This run uses the IHP SG13G2 PDK with a modified .lib file. The gates' delay, capacitance and power values were changed, so the results differ from those of the original IHP SG13G2. The other PDK files (.lef, .gds, wire RC) are unchanged.

## src/rtl/rc4_pkg.sv

```systemverilog
// Purpose: shared encodings and constants for the RC4 key-scheduling and PRGA/decrypt FSMs.
// Latency: n/a (types and constants only).
// Backpressure: n/a.
package rc4_pkg;

    // Synchronous S RAM / ROM: q is valid two cycles after the address is driven,
    // which is why every read walks through issue, wait and latch states.
    localparam int RAM_RD_LAT = 2;

    // Default message length in bytes (legal range 1..256).
    localparam int MSG_LEN_DFLT = 32;

    // Cycles spent per message byte, INC_I through WR_D inclusive.
    localparam int PRGA_BYTE_CYCLES = 14;

    typedef enum logic [3:0] {
        PR_IDLE     = 4'd0,
        PR_INC_I    = 4'd1,
        PR_RD_SI    = 4'd2,
        PR_WAIT_SI  = 4'd3,
        PR_LATCH_SI = 4'd4,
        PR_CALC_J   = 4'd5,
        PR_RD_SJ    = 4'd6,
        PR_WAIT_SJ  = 4'd7,
        PR_LATCH_SJ = 4'd8,
        PR_WR_J     = 4'd9,
        PR_WR_I     = 4'd10,
        PR_RD_F     = 4'd11,
        PR_WAIT_F   = 4'd12,
        PR_LATCH_F  = 4'd13,
        PR_WR_D     = 4'd14,
        PR_DONE     = 4'd15
    } prga_state_t;

endpackage

```

## src/rtl/rc4_prga_decrypt.sv

```systemverilog
// Purpose: RC4 PRGA over the key-scheduled S RAM, XORing keystream with the encrypted ROM into the decrypted RAM.
// Latency: 14 cycles per message byte; done rises 14*MSG_LEN+1 cycles after start is sampled in IDLE.
// Backpressure: none; memories are always ready, start is a level handshake and is ignored mid-run until DONE.
module rc4_prga_decrypt
    import rc4_pkg::*;
#(
    parameter int MSG_LEN = MSG_LEN_DFLT
) (
    input  logic       clk,
    input  logic       reset_n,
    input  logic       start,
    input  logic [7:0] s_q,
    output logic [7:0] s_addr,
    output logic [7:0] s_data,
    output logic       s_wren,
    output logic [7:0] rom_addr,
    input  logic [7:0] rom_q,
    output logic [7:0] d_addr,
    output logic [7:0] d_data,
    output logic       d_wren,
    output logic       busy,
    output logic       done
);

    // Index of the final message byte; k never needs to count past it.
    localparam logic [7:0] K_LAST = 8'(MSG_LEN - 1);

    prga_state_t state;
    prga_state_t state_nxt;

    logic [7:0] i;
    logic [7:0] j;
    logic [7:0] k;
    logic [7:0] si;
    logic [7:0] sj;
    logic [7:0] f;
    logic [7:0] e;

    // Pre-swap si+sj: the sum is the same after the swap, so no re-read of S[i]/S[j] is needed.
    logic [7:0] f_idx;
    assign f_idx = si + sj;

    // State register.
    always_ff @(posedge clk or negedge reset_n) begin
        if (!reset_n) begin
            state <= PR_IDLE;
        end else begin
            state <= state_nxt;
        end
    end

    // Datapath registers: each one is loaded in exactly one state of the byte loop.
    always_ff @(posedge clk or negedge reset_n) begin
        if (!reset_n) begin
            i  <= '0;
            j  <= '0;
            k  <= '0;
            si <= '0;
            sj <= '0;
            f  <= '0;
            e  <= '0;
        end else begin
            case (state)
                PR_INC_I:    i  <= i + 8'd1;
                PR_LATCH_SI: si <= s_q;
                PR_CALC_J:   j  <= j + si;
                PR_LATCH_SJ: sj <= s_q;
                PR_LATCH_F: begin
                    f <= s_q;
                    e <= rom_q;
                end
                PR_WR_D: begin
                    if (k != K_LAST) begin
                        k <= k + 8'd1;
                    end
                end
                PR_DONE: begin
                    // Leaving DONE re-arms the generator for the next message.
                    if (!start) begin
                        i <= '0;
                        j <= '0;
                        k <= '0;
                    end
                end
                default: ;
            endcase
        end
    end

    // Next-state and memory-port decode; addresses are held through the wait and latch states.
    always_comb begin
        state_nxt = state;
        s_addr    = '0;
        s_data    = '0;
        s_wren    = 1'b0;
        rom_addr  = '0;
        d_addr    = '0;
        d_data    = '0;
        d_wren    = 1'b0;
        busy      = 1'b1;
        done      = 1'b0;

        case (state)
            PR_IDLE: begin
                busy = 1'b0;
                if (start) begin
                    state_nxt = PR_INC_I;
                end
            end
            PR_INC_I: begin
                state_nxt = PR_RD_SI;
            end
            PR_RD_SI: begin
                s_addr    = i;
                state_nxt = PR_WAIT_SI;
            end
            PR_WAIT_SI: begin
                s_addr    = i;
                state_nxt = PR_LATCH_SI;
            end
            PR_LATCH_SI: begin
                s_addr    = i;
                state_nxt = PR_CALC_J;
            end
            PR_CALC_J: begin
                state_nxt = PR_RD_SJ;
            end
            PR_RD_SJ: begin
                s_addr    = j;
                state_nxt = PR_WAIT_SJ;
            end
            PR_WAIT_SJ: begin
                s_addr    = j;
                state_nxt = PR_LATCH_SJ;
            end
            PR_LATCH_SJ: begin
                s_addr    = j;
                state_nxt = PR_WR_J;
            end
            PR_WR_J: begin
                // When i==j both writes store the same byte, leaving S unchanged.
                s_addr    = j;
                s_data    = si;
                s_wren    = 1'b1;
                state_nxt = PR_WR_I;
            end
            PR_WR_I: begin
                s_addr    = i;
                s_data    = sj;
                s_wren    = 1'b1;
                state_nxt = PR_RD_F;
            end
            PR_RD_F: begin
                s_addr    = f_idx;
                rom_addr  = k;
                state_nxt = PR_WAIT_F;
            end
            PR_WAIT_F: begin
                s_addr    = f_idx;
                rom_addr  = k;
                state_nxt = PR_LATCH_F;
            end
            PR_LATCH_F: begin
                s_addr    = f_idx;
                rom_addr  = k;
                state_nxt = PR_WR_D;
            end
            PR_WR_D: begin
                d_addr = k;
                d_data = f ^ e;
                d_wren = 1'b1;
                if (k == K_LAST) begin
                    state_nxt = PR_DONE;
                end else begin
                    state_nxt = PR_INC_I;
                end
            end
            PR_DONE: begin
                busy = 1'b0;
                done = 1'b1;
                if (!start) begin
                    state_nxt = PR_IDLE;
                end
            end
            default: begin
                busy      = 1'b0;
                state_nxt = PR_IDLE;
            end
        endcase
    end

endmodule

```

## config.mk

```make
export PLATFORM = ihp-sg13g2
export DESIGN_NAME = rc4_prga_decrypt
export DESIGN_NICKNAME = d
export VERILOG_FILES = /design/src/rtl/rc4_pkg.sv /design/src/rtl/rc4_prga_decrypt.sv
export SDC_FILE = /design/constraint.sdc
export NUM_CORES = 1
export LEC_CHECK = 0
export BUFFER_PORTS_ARGS = -buffer_cell sg13g2_buf_2
export CAP_MARGIN = 20
export CORE_MARGIN = 20
export CORE_UTILIZATION = 55
export DETAILED_ROUTE_END_ITERATION = 7
export GPL_TIMING_DRIVEN = 0
export LIB_FILES = /design/modified/sg13g2_stdcell_typ_1p20V_25C.lib
export PLACE_DENSITY = 0.85
export SYNTH_ARGS = -nofsm -noshare
export SYNTH_HDL_FRONTEND = slang
export SYNTH_SLANG_ARGS = --single-unit
export TNS_END_PERCENT = 1
```

## constraint.sdc

```tcl
create_clock -name clk -period 1.9 [get_ports clk]
set_input_delay 0 -clock clk [delete_from_list [all_inputs] [get_ports clk]]
set_output_delay 0 -clock clk [all_outputs]
set_load 0.01 [all_outputs]
```

## ihp-sg13g2_excerpts/config.mk

```make
# Some lines of ihp-sg13g2/config.mk
# A value set with ?= is a default, which the design's own settings replace.
export DONT_USE_CELLS += \
sg13g2_lgcp_1 \
sg13g2_sighold \
sg13g2_slgcp_1 \
sg13g2_dfrbp_2
export CORE_MARGIN ?= 17.5
export PLACE_DENSITY ?= 0.65
export MIN_ROUTING_LAYER    ?= Metal2
export MAX_ROUTING_LAYER    ?= Metal5
```

## ihp-sg13g2_excerpts/tech.lef

```lef
# Some lines of ihp-sg13g2/lef/sg13g2_tech.lef
LAYER Metal2
  TYPE ROUTING ;
  DIRECTION VERTICAL ;
  PITCH 0.48 ;
  WIDTH 0.20 ;
END Metal2
LAYER Metal3
  TYPE ROUTING ;
  DIRECTION HORIZONTAL ;
  PITCH 0.42 ;
  WIDTH 0.20 ;
END Metal3
LAYER Metal4
  TYPE ROUTING ;
  DIRECTION VERTICAL ;
  PITCH 0.48 ;
  WIDTH 0.20 ;
END Metal4
LAYER Metal5
  TYPE ROUTING ;
  DIRECTION HORIZONTAL ;
  PITCH 0.42 ;
  WIDTH 0.20 ;
END Metal5
# Some lines of ihp-sg13g2/lef/sg13g2_stdcell.lef
SITE CoreSite
  CLASS CORE ;
  SIZE 0.48 BY 3.78 ;
END CoreSite
```

## ihp-sg13g2_excerpts/setRC.tcl

```tcl
# Some lines of ihp-sg13g2/setRC.tcl
# Resistance in kohm and capacitance in pF, per um of wire. Final timing uses extracted values instead.
set_layer_rc -layer Metal2 -resistance 2.53519E-03 -capacitance 1.69121E-04
set_layer_rc -layer Metal3 -resistance 1.54329E-03 -capacitance 1.82832E-04
set_layer_rc -layer Metal4 -resistance 6.31424E-04 -capacitance 1.66454E-04
set_layer_rc -layer Metal5 -resistance 6.84051E-04 -capacitance 8.57431E-05
set_wire_rc -signal -resistance 2.07259E-03 -capacitance 1.73072E-04
set_wire_rc -clock -resistance 2.48603E-03 -capacitance 1.44812E-04
```

## ihp-sg13g2_excerpts/modified/cells.lib

```liberty
/* modified .lib (not the original values) */
/* Excerpt of the modified library that the flow read. Cells: for some kinds of gate, the type with
   the most instances after synthesis of run 1. It also covers part of the worst setup path after
   synthesis of run 1. Some of that path's arcs have their delay table, with only the index points
   near the path's slews and loads. Where several tables fit an arc's edges, the slowest sets its
   delay; tables that set no delay on this path are left out. Further tables are examples, with
   their first few index points only. Everything else is left out. */
/* /design/modified/sg13g2_stdcell_typ_1p20V_25C.lib (modified) */
library (sg13g2_stdcell_typ_1p20V_25C) {
  delay_model : table_lookup;
  capacitive_load_unit (1,pf);
  leakage_power_unit : "1pW";
  time_unit : "1ns";
  voltage_unit : "1V";
  input_threshold_pct_fall : 50;
  input_threshold_pct_rise : 50;
  nom_voltage : 1.2;
  output_threshold_pct_fall : 50;
  output_threshold_pct_rise : 50;
  slew_lower_threshold_pct_fall : 20;
  slew_lower_threshold_pct_rise : 20;
  slew_upper_threshold_pct_fall : 80;
  slew_upper_threshold_pct_rise : 80;
  power_lut_template (POWER_7x7ds1) {
    variable_1 : input_transition_time;
    variable_2 : total_output_net_capacitance;
  }
  lu_table_template (TIMING_DELAY_7x7ds1) {
    variable_1 : input_net_transition;
    variable_2 : total_output_net_capacitance;
  }
  power_lut_template (passive_POWER_7x1ds1) {
    variable_1 : input_transition_time;
  }
  cell (sg13g2_a22oi_1) {
    area : 10.8486;
    cell_leakage_power : 109.703;
    pin (Y) {
      direction : "output";
      function : "!((A1*A2)+(B1*B2))";
      timing () {
        related_pin : "A1";
        timing_sense : negative_unate;
        timing_type : combinational;
        cell_rise (TIMING_DELAY_7x7ds1) {
          index_1 ("0.0186, 0.0966");
          index_2 ("0.001, 0.0234");
          values ( \
            "0.0454233, 0.155862", \
            "0.0689035, 0.183839" \
          );
        }
      }
    }
    pin (A1) {
      direction : "input";
      capacitance : 0.00406573;
    }
    pin (A2) {
      direction : "input";
      capacitance : 0.00405535;
    }
    pin (B1) {
      direction : "input";
      capacitance : 0.00397961;
    }
    pin (B2) {
      direction : "input";
      capacitance : 0.00395016;
    }
  }
  cell (sg13g2_and2_1) {
    area : 9.072;
    cell_leakage_power : 132.106;
    pin (X) {
      direction : "output";
      function : "(A*B)";
    }
    pin (A) {
      direction : "input";
      capacitance : 0.0029748;
    }
    pin (B) {
      direction : "input";
      capacitance : 0.00296726;
    }
  }
  cell (sg13g2_and4_1) {
    area : 14.5152;
    pin (X) {
      direction : "output";
      function : "(A*B*C*D)";
      timing () {
        related_pin : "D";
        timing_sense : positive_unate;
        timing_type : combinational;
        cell_rise (TIMING_DELAY_7x7ds1) {
          index_1 ("0.0186, 0.0966");
          index_2 ("0.001, 0.0234");
          values ( \
            "0.166206, 0.264793", \
            "0.199467, 0.298509" \
          );
        }
      }
    }
    pin (A) {
      direction : "input";
      capacitance : 0.00277263;
    }
    pin (B) {
      direction : "input";
      capacitance : 0.00292007;
    }
    pin (C) {
      direction : "input";
      capacitance : 0.00291469;
    }
    pin (D) {
      direction : "input";
      capacitance : 0.00292401;
    }
  }
  cell (sg13g2_buf_1) {
    area : 7.2576;
    cell_leakage_power : 75.0156;
    pin (X) {
      direction : "output";
      function : "A";
    }
    pin (A) {
      direction : "input";
      capacitance : 0.00298767;
    }
  }
  cell (sg13g2_buf_4) {
    area : 14.5152;
    pin (X) {
      direction : "output";
      function : "A";
      timing () {
        related_pin : "A";
        timing_sense : positive_unate;
        timing_type : combinational;
        cell_rise (TIMING_DELAY_7x7ds1) {
          index_1 ("0.0186, 0.0966");
          index_2 ("0.001, 0.0936");
          values ( \
            "0.0651937, 0.134754", \
            "0.103557, 0.174206" \
          );
        }
      }
    }
    pin (A) {
      direction : "input";
      capacitance : 0.00488684;
    }
  }
  cell (sg13g2_dfrbpq_1) {
    area : 48.9888;
    cell_leakage_power : 336.941;
    pin (Q) {
      direction : "output";
      function : "IQ";
      timing () {
        related_pin : "CLK";
        timing_sense : non_unate;
        timing_type : rising_edge;
        cell_fall (TIMING_DELAY_7x7ds1) {
          index_1 ("0.0186, 0.0966");
          index_2 ("0.001, 0.0234");
          values ( \
            "0.185142, 0.250942", \
            "0.230273, 0.296224" \
          );
        }
      }
    }
    pin (CLK) {
      direction : "input";
      capacitance : 0.00304665;
      internal_power () {
        rise_power (passive_POWER_7x1ds1) {
          index_1 ("0.0186, 0.0966");
          values ( \
            "0.00994212, 0.00959445" \
          );
        }
      }
    }
    pin (D) {
      direction : "input";
      capacitance : 0.00156158;
    }
    pin (RESET_B) {
      direction : "input";
      capacitance : 0.00559533;
    }
    ff (IQ,IQN) {
      clear : "RESET_B'";
      clocked_on : "CLK";
      next_state : "D";
    }
  }
  cell (sg13g2_inv_1) {
    area : 5.4432;
    cell_leakage_power : 45.9923;
    pin (Y) {
      direction : "output";
      function : "!(A)";
    }
    pin (A) {
      direction : "input";
      capacitance : 0.00381371;
    }
  }
  cell (sg13g2_inv_8) {
    area : 18.144;
    pin (Y) {
      direction : "output";
      function : "!(A)";
      timing () {
        related_pin : "A";
        timing_sense : negative_unate;
        timing_type : combinational;
        cell_fall (TIMING_DELAY_7x7ds1) {
          index_1 ("0.0186, 0.0966, 0.174");
          index_2 ("0.001, 0.1872, 0.312");
          values ( \
            "0.0221526, 0.100517, 0.148933", \
            "0.0432079, 0.163862, 0.216727", \
            "0.0538204, 0.211046, 0.27321" \
          );
        }
      }
    }
    pin (A) {
      direction : "input";
      capacitance : 0.0298594;
    }
  }
  cell (sg13g2_mux2_1) {
    area : 18.144;
    cell_leakage_power : 147.803;
    pin (X) {
      direction : "output";
      function : "(!S*A0)+(S*A1)";
      timing () {
        related_pin : "A0";
        timing_sense : positive_unate;
        timing_type : combinational;
        cell_rise (TIMING_DELAY_7x7ds1) {
          index_1 ("0.0186, 0.0966, 0.174");
          index_2 ("0.001, 0.0234, 0.039");
          values ( \
            "0.0668757, 0.126655, 0.16423", \
            "0.0969375, 0.156998, 0.194655", \
            "0.117394, 0.178211, 0.215989" \
          );
        }
      }
      internal_power () {
        related_pin : "S";
        rise_power (POWER_7x7ds1) {
          index_1 ("0.0186, 0.0966, 0.174");
          index_2 ("0.001, 0.0234, 0.039");
          values ( \
            "0.00726142, 0.0075659, 0.0075879", \
            "0.00718834, 0.00747738, 0.0075241", \
            "0.00716338, 0.00739578, 0.00744506" \
          );
        }
      }
    }
    pin (A0) {
      direction : "input";
      capacitance : 0.00316983;
    }
    pin (A1) {
      direction : "input";
      capacitance : 0.00328846;
    }
    pin (S) {
      direction : "input";
      capacitance : 0.00575735;
    }
  }
  cell (sg13g2_nand2_1) {
    area : 7.2576;
    cell_leakage_power : 46.31;
    pin (Y) {
      direction : "output";
      function : "!(A*B)";
    }
    pin (A) {
      direction : "input";
      capacitance : 0.00352083;
    }
    pin (B) {
      direction : "input";
      capacitance : 0.00363331;
    }
  }
  cell (sg13g2_nand4_1) {
    area : 10.8864;
    pin (Y) {
      direction : "output";
      function : "!(A*B*C*D)";
      timing () {
        related_pin : "B";
        timing_sense : negative_unate;
        timing_type : combinational;
        cell_rise (TIMING_DELAY_7x7ds1) {
          index_1 ("0.0186, 0.0966, 0.174");
          index_2 ("0.001, 0.0234");
          values ( \
            "0.0343677, 0.104122", \
            "0.0658757, 0.151989", \
            "0.0834054, 0.190824" \
          );
        }
      }
    }
    pin (A) {
      direction : "input";
      capacitance : 0.00350266;
    }
    pin (B) {
      direction : "input";
      capacitance : 0.00367261;
    }
    pin (C) {
      direction : "input";
      capacitance : 0.00369547;
    }
    pin (D) {
      direction : "input";
      capacitance : 0.00365919;
    }
  }
  cell (sg13g2_nor2_1) {
    area : 7.2576;
    cell_leakage_power : 86.2404;
    pin (Y) {
      direction : "output";
      function : "!(A+B)";
      timing () {
        related_pin : "B";
        timing_sense : negative_unate;
        timing_type : combinational;
        cell_rise (TIMING_DELAY_7x7ds1) {
          index_1 ("0.0186, 0.0966");
          index_2 ("0.001, 0.0234");
          values ( \
            "0.0304816, 0.14438", \
            "0.0501537, 0.174742" \
          );
        }
      }
      internal_power () {
        related_pin : "B";
        rise_power (POWER_7x7ds1) {
          index_1 ("0.0186, 0.0966");
          index_2 ("0.001, 0.0234");
          values ( \
            "0.00122381, 0.00145271", \
            "0.0011781, 0.00131394" \
          );
        }
      }
    }
    pin (A) {
      direction : "input";
      capacitance : 0.00325353;
    }
    pin (B) {
      direction : "input";
      capacitance : 0.00312339;
    }
  }
  cell (sg13g2_o21ai_1) {
    area : 9.072;
    cell_leakage_power : 93.7136;
    pin (Y) {
      direction : "output";
      function : "!((A1+A2)*B1)";
      timing () {
        related_pin : "A1";
        timing_sense : negative_unate;
        timing_type : combinational;
        cell_rise (TIMING_DELAY_7x7ds1) {
          index_1 ("0.0186, 0.0966, 0.174");
          index_2 ("0.001, 0.0234");
          values ( \
            "0.0528048, 0.176665", \
            "0.0753252, 0.202265", \
            "0.0899684, 0.224174" \
          );
        }
      }
    }
    pin (A1) {
      direction : "input";
      capacitance : 0.00397843;
    }
    pin (A2) {
      direction : "input";
      capacitance : 0.00394191;
    }
    pin (B1) {
      direction : "input";
      capacitance : 0.00378736;
    }
  }
  cell (sg13g2_or3_1) {
    area : 12.7008;
    cell_leakage_power : 89.0038;
    pin (X) {
      direction : "output";
      function : "(A+B+C)";
      timing () {
        related_pin : "A";
        timing_sense : positive_unate;
        timing_type : combinational;
        cell_rise (TIMING_DELAY_7x7ds1) {
          index_1 ("0.0186, 0.0966");
          index_2 ("0.001, 0.0234, 0.039");
          values ( \
            "0.0671387, 0.137485, 0.182943", \
            "0.10966, 0.180416, 0.225833" \
          );
        }
      }
    }
    pin (A) {
      direction : "input";
      capacitance : 0.00311308;
    }
    pin (B) {
      direction : "input";
      capacitance : 0.00303316;
    }
    pin (C) {
      direction : "input";
      capacitance : 0.0028837;
    }
  }
  cell (sg13g2_xnor2_1) {
    area : 14.5152;
    cell_leakage_power : 105.174;
    pin (Y) {
      direction : "output";
      function : "!(A^B)";
    }
    pin (A) {
      direction : "input";
      capacitance : 0.00584666;
    }
    pin (B) {
      direction : "input";
      capacitance : 0.00529184;
    }
  }
  cell (sg13g2_xor2_1) {
    area : 14.5152;
    pin (X) {
      direction : "output";
      function : "(A^B)";
      timing () {
        related_pin : "B";
        timing_sense : positive_unate;
        timing_type : combinational;
        when : "!A";
        cell_fall (TIMING_DELAY_7x7ds1) {
          index_1 ("0.0966, 0.174, 0.3294");
          index_2 ("0.001, 0.0234");
          values ( \
            "0.146953, 0.22864", \
            "0.174797, 0.258539", \
            "0.214273, 0.302102" \
          );
        }
      }
    }
    pin (A) {
      direction : "input";
      capacitance : 0.00597508;
    }
    pin (B) {
      direction : "input";
      capacitance : 0.00534103;
    }
  }
}
```

The following results are with the modified .lib, not the original.
# ---- The excerpt's cells in the synthesized netlist of run 1
# cell_type count area_um2
set synth_cell_usage {}
lappend synth_cell_usage {dfrbpq_1 60 2939.3}
lappend synth_cell_usage {nor2_1 57 413.7}
lappend synth_cell_usage {nand2_1 41 297.6}
lappend synth_cell_usage {mux2_1 35 635.0}
lappend synth_cell_usage {o21ai_1 34 308.4}
lappend synth_cell_usage {xnor2_1 27 391.9}
lappend synth_cell_usage {buf_1 25 181.4}
lappend synth_cell_usage {a22oi_1 22 238.7}
lappend synth_cell_usage {and2_1 22 199.6}
lappend synth_cell_usage {xor2_1 14 203.2}
lappend synth_cell_usage {inv_1 14 76.2}
lappend synth_cell_usage {nand4_1 6 65.3}
lappend synth_cell_usage {or3_1 4 50.8}
lappend synth_cell_usage {buf_4 3 43.5}
lappend synth_cell_usage {and4_1 2 29.0}
lappend synth_cell_usage {inv_8 1 18.1}
lappend synth_cell_usage {{other types (13)} 62 660.4}
lappend synth_cell_usage {{all cells} 429 6752.4}

# ---- Cell delays on the worst setup path before layout of run 1
# Ideal clock, no wire load.
dict set report synth_path_start {
  path_kind {reg-to-reg}
  launch_clock_arrival_ns 0.0000
}
# cell_type arc edges in_slew_ns fanout output_load_pF cell_delay_ns t_out_ns
set synth_arcs {}
lappend synth_arcs {dfrbpq_1 {CLK -> Q} {rise -> fall} 0.0000 1 0.0111 0.2041 0.2041}
lappend synth_arcs {buf_8 {A -> X} {fall -> fall} 0.0522 6 0.0198 0.0789 0.2829}
lappend synth_arcs {nand3_1 {A -> Y} {fall -> rise} 0.0222 1 0.0051 0.0424 0.3253}
lappend synth_arcs {buf_4 {A -> X} {rise -> rise} 0.0516 7 0.0251 0.0997 0.4250}
lappend synth_arcs {nand2b_2 {A_N -> Y} {rise -> rise} 0.0397 1 0.0115 0.1037 0.5287}
lappend synth_arcs {buf_8 {A -> X} {rise -> rise} 0.0549 10 0.0594 0.0888 0.6174}
lappend synth_arcs {inv_8 {A -> Y} {rise -> fall} 0.0404 10 0.0376 0.0458 0.6632}
lappend synth_arcs {nand4_1 {B -> Y} {fall -> rise} 0.0336 1 0.0051 0.0537 0.7170}
lappend synth_arcs {buf_4 {A -> X} {rise -> rise} 0.0562 7 0.0258 0.1024 0.8194}
lappend synth_arcs {and4_1 {D -> X} {rise -> rise} 0.0405 1 0.0051 0.1936 1.0130}
lappend synth_arcs {buf_4 {A -> X} {rise -> rise} 0.0574 6 0.0242 0.1019 1.1149}
lappend synth_arcs {nand4_1 {D -> Y} {rise -> fall} 0.0392 1 0.0053 0.1361 1.2510}
lappend synth_arcs {xor2_1 {B -> X} {fall -> fall} 0.1163 1 0.0030 0.1616 1.4125}
lappend synth_arcs {nor2_1 {B -> Y} {fall -> rise} 0.0736 1 0.0016 0.0473 1.4599}
dict set report synth_capture {
  arrival_ns 1.4599
  required_time_ns 1.7545
  path_slack_ns 0.2946
}

The following results are with the modified .lib, not the original.
==> flow_metrics.py, run 1 <==
metrics = {
    "finish": {
        "drive_gt1_share_pct": 16.28,
        "final_util_pct": 70.96,
        "final_nets": 576,
        "mostFrequentLayoutCell": "buf_2",
        "final_cell_mix": "buf_2, dfrbpq_1, nor2_1",
        "antennaDiodeCount": 0,
        "syn_to_final_growth_pct": 22.78,
    },
    "global_routing": {
        "grtUsageTotal_pct": 9.104,
        "first_global_vias": 3389,
        "grt_start_max_net_pins": 17,
        "antenna_found_initial": 0,
        "overflow": 0,
        "grt_pass1_wl_um": 22540,
    },
    "detailed_routing": {
        "dr.pass1.iters": 4,
        "routed_via_density": 6.132,
        "wl_metal4_um": 635,
        "wl_per_cell_um": 26.07,
        "dr.first_iter.drc_count": 343,
        "ant_nets": 0,
        "wl_metal2_um": 7539,
        "dr_total_vias": 3428,
        "wl_metal3_um": 6387,
        "routed_wl_um": 14570,
        "drc_errors": 0,
    },
    "setup_path": {
        "cpPeakStageDelay_ns": 0.22,
        "slowest_stage": "dfrbpq_2",
        "critPathTopFamily": "buffers and inverters",
        "worstPathArrival_ns": 1.99,
        "required_ns": 2.10,
        "crit_chain": "buf_8 > nand3_1 > buf_4 > nand2b_2 > buf_8 > buf_16 > inv_8 > buf_8 > nand4_1 > buf_4 > and4_1 > buf_4 > nand4_1 > xor2_1 > nor2_1",
        "critPathLaunchType": "flip-flop",
        "critPathKind": "flip-flop to flip-flop",
        "crit_fanout": 8,
        "cp.buffers_inverters": 8,
        "worstSetupEndpointType": "flip-flop",
    },
    "power_and_ir_drop": {
        "power.leakage_nw": 222.8,
        "vdd_drop_max_v": 0.003849,
        "p_per_area_mw_per_mm2": 341.3,
        "p_total_mw": 2.830,
    },
    "placed_design": {
        "port_buffers": 61,
        "place_ws_ns": -0.2538,
        "hpwlAfterDp_um": 10740,
        "gp_congestion": 0.5340,
    },
    "timing": {
        "setup_ws_ns": 0.1095,
        "fin_worst_skew_ns": 0.005287,
        "finalCritPeriodShare_pct": 94.24,
        "hold_viol_final": 0,
        "layout_min_cycle_time_ns": 1.790,
        "fanout_violations": 1,
        "finalSetupViolCount": 0,
        "slew_headroom_pct": 89.24,
        "max_freq_mhz": 558.5,
        "maxSlewViolCount": 0,
        "worstMarginPinSlew_ns": 0.2698,
        "rsz0062_at_grt": "no",
    },
    "synth": {
        "yosysSeqAreaShare_pct": 43.53,
        "yosys.cell_types.count": 29,
        "ys_seq_elements": 60,
        "yosysWarnings": 1,
        "syn_inst": 429,
        "netlist_area_mm2": 0.006753,
        "synth_nets": 448,
        "avgSynthCellArea_um2": 15.74,
    },
    "flow_run": {
        "cap_violations": 0,
    },
    "die": {
        "die_x_um": 150.8,
        "die_area_mm2": 0.02274,
        "initial_core_util_pct": 57.80,
        "taps": 0,
        "num_rows": 28,
        "io_pins": 63,
        "core-area_mm2": 0.01168,
        "die_y_um": 150.8,
    },
    "clocking": {
        "cts_sinks": 60,
        "cts.clk_slew.worst_paths_ns": 0.03,
        "cts_max_level": 4,
        "cts_tree": "done",
        "worstSkewPairLatency_ns": 0.34,
        "clockBufferDepth": 2,
        "root_buffer": "buf_4",
        "cts_buffers": 17,
    },
    "outcome": {
        "status": "finished with violations",
        "violations": "max-fanout violations",
    },
    "min_path": {
        "hold_class": "primary input to flip-flop",
    },
}
==> stage by stage <==
stage                     TNS [ns]  cell area (µm²)  cells  hold WS [ns]
final                            0             8292    559        0.1906
after detailed placement    -1.128             7524    520        0.1868
after CTS                        0             8241    558        0.1708
after floorplan                  0             6753    429        0.1164
after global placement           0             7307    490        0.1859
after global routing             0             8292    559        0.1604
==> logic make-up (layout without fill, tap and decap cells) <==
logic type,after synthesis,after routing,synth area share (%)
buf+inv,45,175,5.428
flops,60,60,43.53
simple gates,166,166,20.53
mux,35,35,9.405
compound gates,82,82,12.29
xor+xnor,41,41,8.814
==> where the power goes <==
group | total, mW | internal (mW) | switching (mW)
logic | 0.351 | 0.140 | 0.211
clock network | 0.811 | 0.403 | 0.409
registers | 1.67 | 1.60 | 0.0696
==> metal layers <==
metal / vias to the layer above / global-route usage, % / share of wire [%]
Metal1: 1771 / - / -
Metal2: 1535 / 23.63 / 52
Metal3: 120 / 13.86 / 44
Metal4: 2 / 0.08254 / 4.4
Metal5: - / 0 / 0.069
==> state kept, by name, summed over array words and instances (netlist names) <==
| name | cells |
|---|---|
| e | 8 |
| f | 8 |
| i | 8 |
| j | 8 |
| k | 8 |
| si | 8 |
| sj | 8 |
| state | 4 |
==> final timing paths <==
check	cells past startpoint	slack, ns	from	to
setup / recovery	15	0.11	state[1]	k[7]
hold reg to reg	1	0.37	e[7]	e[7]
setup reg to reg	15	0.11	state[1]	k[7]
max in group asynchronous	5	1.16	reset_n	e[5]
min in group asynchronous	3	0.20	reset_n	j[4]
hold / removal	3	0.19	rom_q[0]	e[0]
==> worst min-delay path, delay by kind of cell <==
family	cells	cell delay [ns]
muxes	1	0.07
buffers and inverters	2	0.39
==> Yosys cell counts <==
cell / instances / area share [%]
nor2_1: 57 / 6.1
xor2_1: 14 / 3.0
nor4_1: 1 / 0.16
a22oi_1: 22 / 3.5
and3_1: 1 / 0.19
and4_1: 2 / 0.43
inv_8: 1 / 0.27
nand2b_1: 9 / 1.2
dfrbpq_1: 60 / 44
buf_4: 3 / 0.64
and2_1: 22 / 3.0
nand3b_1: 3 / 0.56
a221oi_1: 6 / 1.3
mux2_1: 35 / 9.4
or3_1: 4 / 0.75
a21o_1: 4 / 0.75
nand4_1: 6 / 0.97
nand2_1: 41 / 4.4
nor3_1: 2 / 0.27
o21ai_1: 34 / 4.6
xnor2_1: 27 / 5.8
buf_8: 2 / 0.70
a21oi_1: 16 / 2.1
inv_1: 14 / 1.1
nand3_1: 9 / 1.2
nor2b_1: 4 / 0.54
nand2b_2: 1 / 0.21
buf_1: 25 / 2.7
or2_1: 4 / 0.54
==> repair_timing <==
| item | in CTS | in global routing |
|---|---|---|
| resized for setup | 4 | 7 |
| hold buffers | 17 | 0 |
| setup endpoints to repair | 6 | 14 |
| hold endpoints to repair | 33 | 0 |
| setup buffers | 0 | 1 |
| pin swaps | 1 | 1 |
==> area by class of cell <==
type                       instances  area (µm²)
timing repair buffer             109        1116
fill                             523        3393
buffer                            30       272.2
inverter                          15       94.35
sequential                        60        2941
clock buffer                      21       420.9
multi-input combinational        324        3447
(Power assumes the default switching activity.)
==> run 2: changes to the inputs <==
--- a/config.mk
+++ b/config.mk
@@ -10,7 +10,7 @@
 export CORE_MARGIN = 20
 export CORE_UTILIZATION = 55
 export DETAILED_ROUTE_END_ITERATION = 7
-export GPL_TIMING_DRIVEN = 0
+export GPL_TIMING_DRIVEN = 1
 export LIB_FILES = /design/modified/sg13g2_stdcell_typ_1p20V_25C.lib
 export PLACE_DENSITY = 0.85
 export SYNTH_ARGS = -nofsm -noshare
The following results are with the modified .lib, not the original.
==> run 2 against run 1 <==
Against the previous run:
- the flow still finishes with violations (max-fanout violations)
- clock skew down 0.0017 ns
- global-route usage down 0.89 points
- via count down 4.6%
- clock power down 0.6%
- worst hold slack worse by 0.17 ns
- final cell count down 4.7%
- clock-buffer cell count unchanged
- design area down 3.5%
- power down 0.46%
- maximum frequency up 3.3%
- critical path depth down 7
- critical endpoint is now rom_addr[1]
- largest power group unchanged
==> flow_metrics.py, run 2 (synthesized netlist as in run 1, its figures left out) <==
metrics = {
    "clocking": {
        "cts_tree": "done",
        "worstSkewPairLatency_ns": 0.34,
        "cts_max_level": 4,
        "cts.clk_slew.worst_paths_ns": 0.03,
        "clockBufferDepth": 2,
        "cts_sinks": 60,
        "root_buffer": "buf_4",
        "cts_buffers": 17,
    },
    "die": {
        "initial_core_util_pct": 57.80,
        "io_pins": 63,
        "die_area_mm2": 0.02274,
        "die_y_um": 150.8,
        "num_rows": 28,
        "die_x_um": 150.8,
        "core-area_mm2": 0.01168,
        "taps": 0,
    },
    "setup_path": {
        "cpPeakStageDelay_ns": 0.29,
        "worstPathArrival_ns": 1.73,
        "worstSetupEndpointType": "output pin",
        "critPathKind": "flip-flop to output pin",
        "required_ns": 1.90,
        "crit_chain": "buf_1 > inv_2 > nand2_1 > o21ai_1 > and2_1 > buf_1 > and2_1 > buf_2",
        "critPathLaunchType": "flip-flop",
        "crit_fanout": 8,
        "slowest_stage": "dfrbpq_1",
    },
    "timing": {
        "fanout_violations": 1,
        "worstMarginPinSlew_ns": 0.4232,
        "slew_headroom_pct": 83.12,
        "maxSlewViolCount": 0,
        "rsz0062_at_grt": "no",
        "layout_min_cycle_time_ns": 1.732,
        "finalCritPeriodShare_pct": 91.18,
        "setup_ws_ns": 0.1675,
        "max_freq_mhz": 577.2,
        "fin_worst_skew_ns": 0.003571,
        "setup_tns_ns": 0,
        "finalSetupViolCount": 0,
        "hold_viol_final": 0,
    },
    "power_and_ir_drop": {
        "vdd_drop_max_v": 0.005158,
        "power.leakage_nw": 234.9,
        "p_per_area_mw_per_mm2": 352.1,
    },
    "finish": {
        "mostFrequentLayoutCell": "buf_2",
        "final_util_pct": 68.46,
        "register_area_mm2": 0.002939,
        "antennaDiodeCount": 0,
        "syn_to_final_growth_pct": 18.46,
        "fill_cells": 540,
        "drive_gt1_share_pct": 15.76,
        "final_nets": 550,
        "multi_input_area_mm2": 0.003447,
        "final_cell_mix": "buf_2, dfrbpq_1, nor2_1",
    },
    "global_routing": {
        "grt_start_max_net_pins": 17,
        "antenna_found_initial": 0,
        "grt_pass1_wl_um": 21040,
        "first_global_vias": 3298,
        "grt.busiest_layer": "Metal2",
        "grtUsageTotal_pct": 8.218,
        "metal2_usage_pct": 20.78,
        "grt_util_metal4_pct": 0.1032,
        "overflow": 0,
        "use_metal3_pct": 12.91,
    },
    "placed_design": {
        "gp_congestion": 0.5336,
        "port_buffers": 62,
        "place_ws_ns": 0.2232,
        "hpwlAfterDp_um": 10020,
    },
    "detailed_routing": {
        "routed_wl_um": 13000,
        "dr_total_vias": 3270,
        "routed_via_density": 6.135,
        "drc_errors": 0,
        "ant_nets": 0,
        "dr.first_iter.drc_count": 217,
        "wl_per_cell_um": 24.38,
        "dr.pass1.iters": 4,
    },
    "outcome": {
        "violations": "max-fanout violations",
        "status": "finished with violations",
    },
    "min_path": {
        "hold_class": "primary input to flip-flop",
    },
    "flow_run": {
        "cap_violations": 0,
    },
}
-- run 2: what timing repair did --
action,in CTS,in global routing
endpoints found under the hold margin,37,0
gates resized for setup,0,1
setup buffers,0,1
endpoints found under the setup margin,0,15
hold buffers,17,0
-- run 2: final timing paths --
kind / start / to / slack [ns] / cells past startpoint
hold reg to reg: e[0] / e[0] / 0.36 / 1
setup reg to reg: state[3] / k[6] / 0.21 / 8
min in group asynchronous: reset_n / e[0] / 0.27 / 2
hold / removal: start / k[1] / 0.02 / 4
setup / recovery: state[1] / rom_addr[1] / 0.17 / 8
max in group asynchronous: reset_n / j[5] / 1.03 / 5
-- run 2: cell type report --
type                       count  share of cell area [%]
inverter                      15                   1.202
multi-input combinational    324                   43.09
sequential                    60                   36.74
clock buffer                  21                   5.262
timing repair buffer         113                   13.70
-- run 2: critical path: cells and delay by family, from the launching register on --
kind	cells	cell delay (ns)
buf+inv	4	0.57
simple gates	3	0.48
flops	1	0.29
compound gates	1	0.06
-- run 2: routing by layer --
layer | routed length [µm] | part of all wire (%) | up-vias
Metal1 | - | - | 1708
Metal2 | 6636 | 51 | 1451
Metal3 | 5779 | 44 | 111
Metal4 | 580 | 4.5 | 0
Metal5 | 0 | 0 | -
-- run 2: where the power goes --
group          internal, mW  switching (mW)  total, mW
logic                 0.137           0.192      0.328
clock network         0.403           0.404      0.806
registers              1.60          0.0840       1.68
-- run 2: stage by stage --
| stage | power, mW | cells | hold slack [ns] | area (µm²) |
|---|---|---|---|---|
| finish | 2.817 | 533 | 0.01637 | 8000 |
| floorplan | 1.909 | 429 | 0.1164 | 6753 |
| CTS | 2.829 | 532 | 0.003126 | 7983 |
| detailed placement | 2.002 | 494 | 0.1871 | 7285 |
| global placement | 1.978 | 494 | 0.1850 | 7285 |
| global route | 2.935 | 533 | 0.02601 | 8000 |
==> run 3: changes to the inputs <==
--- a/config.mk
+++ b/config.mk
@@ -9,10 +9,12 @@
 export CAP_MARGIN = 20
 export CORE_MARGIN = 20
 export CORE_UTILIZATION = 55
+export CTS_CLUSTER_DIAMETER = 100
 export DETAILED_ROUTE_END_ITERATION = 7
 export GPL_TIMING_DRIVEN = 1
 export LIB_FILES = /design/modified/sg13g2_stdcell_typ_1p20V_25C.lib
 export PLACE_DENSITY = 0.85
+export SETUP_SLACK_MARGIN = 0.3
 export SYNTH_ARGS = -nofsm -noshare
 export SYNTH_HDL_FRONTEND = slang
 export SYNTH_SLANG_ARGS = --single-unit
==> constraint.sdc (replaced) <==
create_clock -name clk -period 1.81 [get_ports clk]
set_input_delay 0 -clock clk [delete_from_list [all_inputs] [get_ports clk]]
set_output_delay 0 -clock clk [all_outputs]
set_load 0.01 [all_outputs]
The following results are with the modified .lib, not the original.
==> run 3 against run 2 <==
Against the previous run:
- the flow still finishes with violations (max-fanout violations)
- critical endpoint is now k[4]
- core utilization increased by 1.4 points
- non-clock buffer count increased by 13
- clock skew hardly changed
- die area is the same
- clock-buffer cell count did not move
- sequential share of layout area decreased by 0.54 points
- largest power group unchanged
- sequential power increased by 5%
- worst setup slack improved by 0.066 ns
- flip-flop and latch count unchanged
- power grew 6.1%
==> flow_metrics.py, run 3 (synthesized netlist as in run 1, its figures left out) <==
metrics = {
    "die": {
        "num_rows": 28,
        "die_y_um": 150.8,
        "die_area_mm2": 0.02274,
        "io_pins": 63,
        "taps": 0,
        "initial_core_util_pct": 57.80,
        "die_x_um": 150.8,
        "core-area_mm2": 0.01168,
    },
    "timing": {
        "worstMarginPinSlew_ns": 0.4314,
        "slew_headroom_pct": 82.79,
        "fanout_violations": 1,
        "hold_viol_final": 0,
        "layout_min_cycle_time_ns": 1.577,
        "rsz0062_at_grt": "yes",
        "finalCritPeriodShare_pct": 87.10,
        "fin_worst_skew_ns": 0.003176,
        "maxSlewViolCount": 0,
        "setup_tns_ns": 0,
        "finalSetupViolCount": 0,
        "max_freq_mhz": 634.3,
    },
    "power_and_ir_drop": {
        "vdd_drop_max_v": 0.004366,
        "p_per_area_mw_per_mm2": 366.1,
        "combPwrFrac_pct": 11.9,
        "power_frac_clock_pct": 28.9,
        "power.leakage_nw": 229.0,
        "swShare_pct": 24.68,
        "p_int_mw": 2.251,
        "power_switching_uw": 737.6,
        "power_frac_seq_pct": 59.2,
    },
    "setup_path": {
        "critPathLaunchType": "flip-flop",
        "worstPathArrival_ns": 1.77,
        "cpPeakStageDelay_ns": 0.26,
        "rr_worst_depth": 8,
        "required_ns": 2.01,
        "worstSetupEndpointType": "flip-flop",
        "critPathKind": "flip-flop to flip-flop",
        "crit_top_cell": "nand3_1",
        "slowest_stage": "dfrbpq_2",
        "crit_chain": "nand3_1 > nand2b_2 > inv_8 > nand4_1 > and4_2 > nand3_1 > xor2_1 > nor2_1",
        "r2r_slack_ns": 0.23,
        "crit_fanout": 6,
        "worstReg2RegEnd": "k[4]",
        "r2r-start": "state[2]",
    },
    "finish": {
        "fill_cells": 521,
        "multi_input_area_mm2": 0.003466,
        "final_nets": 563,
        "final_cell_mix": "buf_2, nor2_1, dfrbpq_1",
        "antennaDiodeCount": 0,
        "mostFrequentLayoutCell": "buf_2",
        "register_area_mm2": 0.002956,
        "final_util_pct": 69.88,
        "drive_gt1_share_pct": 19.78,
        "syn_to_final_growth_pct": 20.90,
    },
    "clocking": {
        "cts_buffers": 17,
        "worstSkewPairLatency_ns": 0.34,
        "cts_max_level": 4,
        "cts_sinks": 60,
        "clockBufferDepth": 2,
        "cts.clk_slew.worst_paths_ns": 0.03,
        "cts_tree": "done",
        "root_buffer": "buf_4",
    },
    "global_routing": {
        "grt_start_max_net_pins": 17,
        "first_global_vias": 3281,
        "overflow": 0,
        "antenna_found_initial": 0,
        "grt_pass1_wl_um": 21140,
        "grtUsageTotal_pct": 8.362,
    },
    "detailed_routing": {
        "dr.pass1.iters": 5,
        "wl_per_cell_um": 25.03,
        "drc_errors": 0,
        "dr_total_vias": 3413,
        "ant_nets": 0,
        "routed_via_density": 6.251,
        "dr.first_iter.drc_count": 242,
        "routed_wl_um": 13670,
    },
    "placed_design": {
        "hpwlAfterDp_um": 10060,
        "port_buffers": 62,
        "gp_congestion": 0.5352,
    },
    "min_path": {
        "hold_class": "primary input to flip-flop",
        "worstHoldStart": "start",
        "hold_path_depth": 4,
        "whs_endpoint": "k[1]",
    },
    "outcome": {
        "status": "finished with violations",
        "violations": "max-fanout violations",
    },
    "flow_run": {
        "cap_violations": 0,
    },
}
-- run 3: cell types whose count changed in the layout (fill, tap and decap cells not counted), moves of 2 or more --
cell,delta
dfrbpq_2,+9
nor2_1,-3
inv_1,-2
nor2_2,+3
buf_1,+6
inv_2,+2
dfrbpq_1,-9
buf_2,+5
-- run 3: per-layer routing --
metal | vias up | GRT usage (%) | part of all wire, % | wire (µm)
Metal3 | 126 | 12.89 | 45 | 6088
Metal2 | 1557 | 21.11 | 51 | 6980
Metal4 | 0 | 0.4540 | 4.4 | 599
Metal5 | - | 0 | 0 | 0
Metal1 | 1730 | - | - | -
-- run 3: power groups by stage --
stage	registers, mW	clock network [mW]	logic [mW]
after floorplan	1.74	0	0.262
after global placement	1.77	0	0.306
after detailed placement	1.78	0	0.325
after CTS	1.77	0.875	0.348
after global routing	1.78	0.931	0.393
final	1.77	0.863	0.356
-- run 3: cell type report --
cell class | count | share of cell area (%)
clock buffer | 21 | 5.156
multi-input combinational | 324 | 42.44
inverter | 15 | 1.222
timing repair buffer | 126 | 14.98
sequential | 60 | 36.20
-- run 3: worst max path at each step --
stage	startpoint	end	slack, ns	cells after the start
CTS	si[0]	s_addr[7]	0.23	9
detailed placement	state[3]	k[4]	0.11	8
finish	state[2]	k[4]	0.23	8
floorplan	state[1]	k[7]	0.23	13
global placement	state[2]	k[4]	0.23	8
global route	si[0]	s_addr[7]	0.16	9
-- run 3: worst max-delay path, delay by kind of cell (launching register included) --
family	cells	cell delay [ns]
xor+xnor	1	0.17
buf+inv	1	0.06
flops	1	0.26
simple gates	6	0.94
-- run 3: what timing repair did --
item,in CTS,in global routing
pin swaps,8,3
setup buffers,11,3
hold buffers,17,0
endpoints found under the hold margin,37,0
setup endpoints to repair,61,71
gates resized for setup,19,3
-- run 3: metrics by stage --
stage	hold WS [ns]	instances	power (mW)	setup WS [ns]	cell area, µm²
floorplan	0.1164	429	2.004	0.2268	6755
global placement	0.1837	494	2.079	0.2267	7288
detailed placement	0.1851	494	2.104	0.1073	7288
CTS	0.002914	543	2.992	0.2283	8132
global route	0.01328	546	3.104	0.1649	8165
finish	0.02231	546	2.989	0.2334	8165
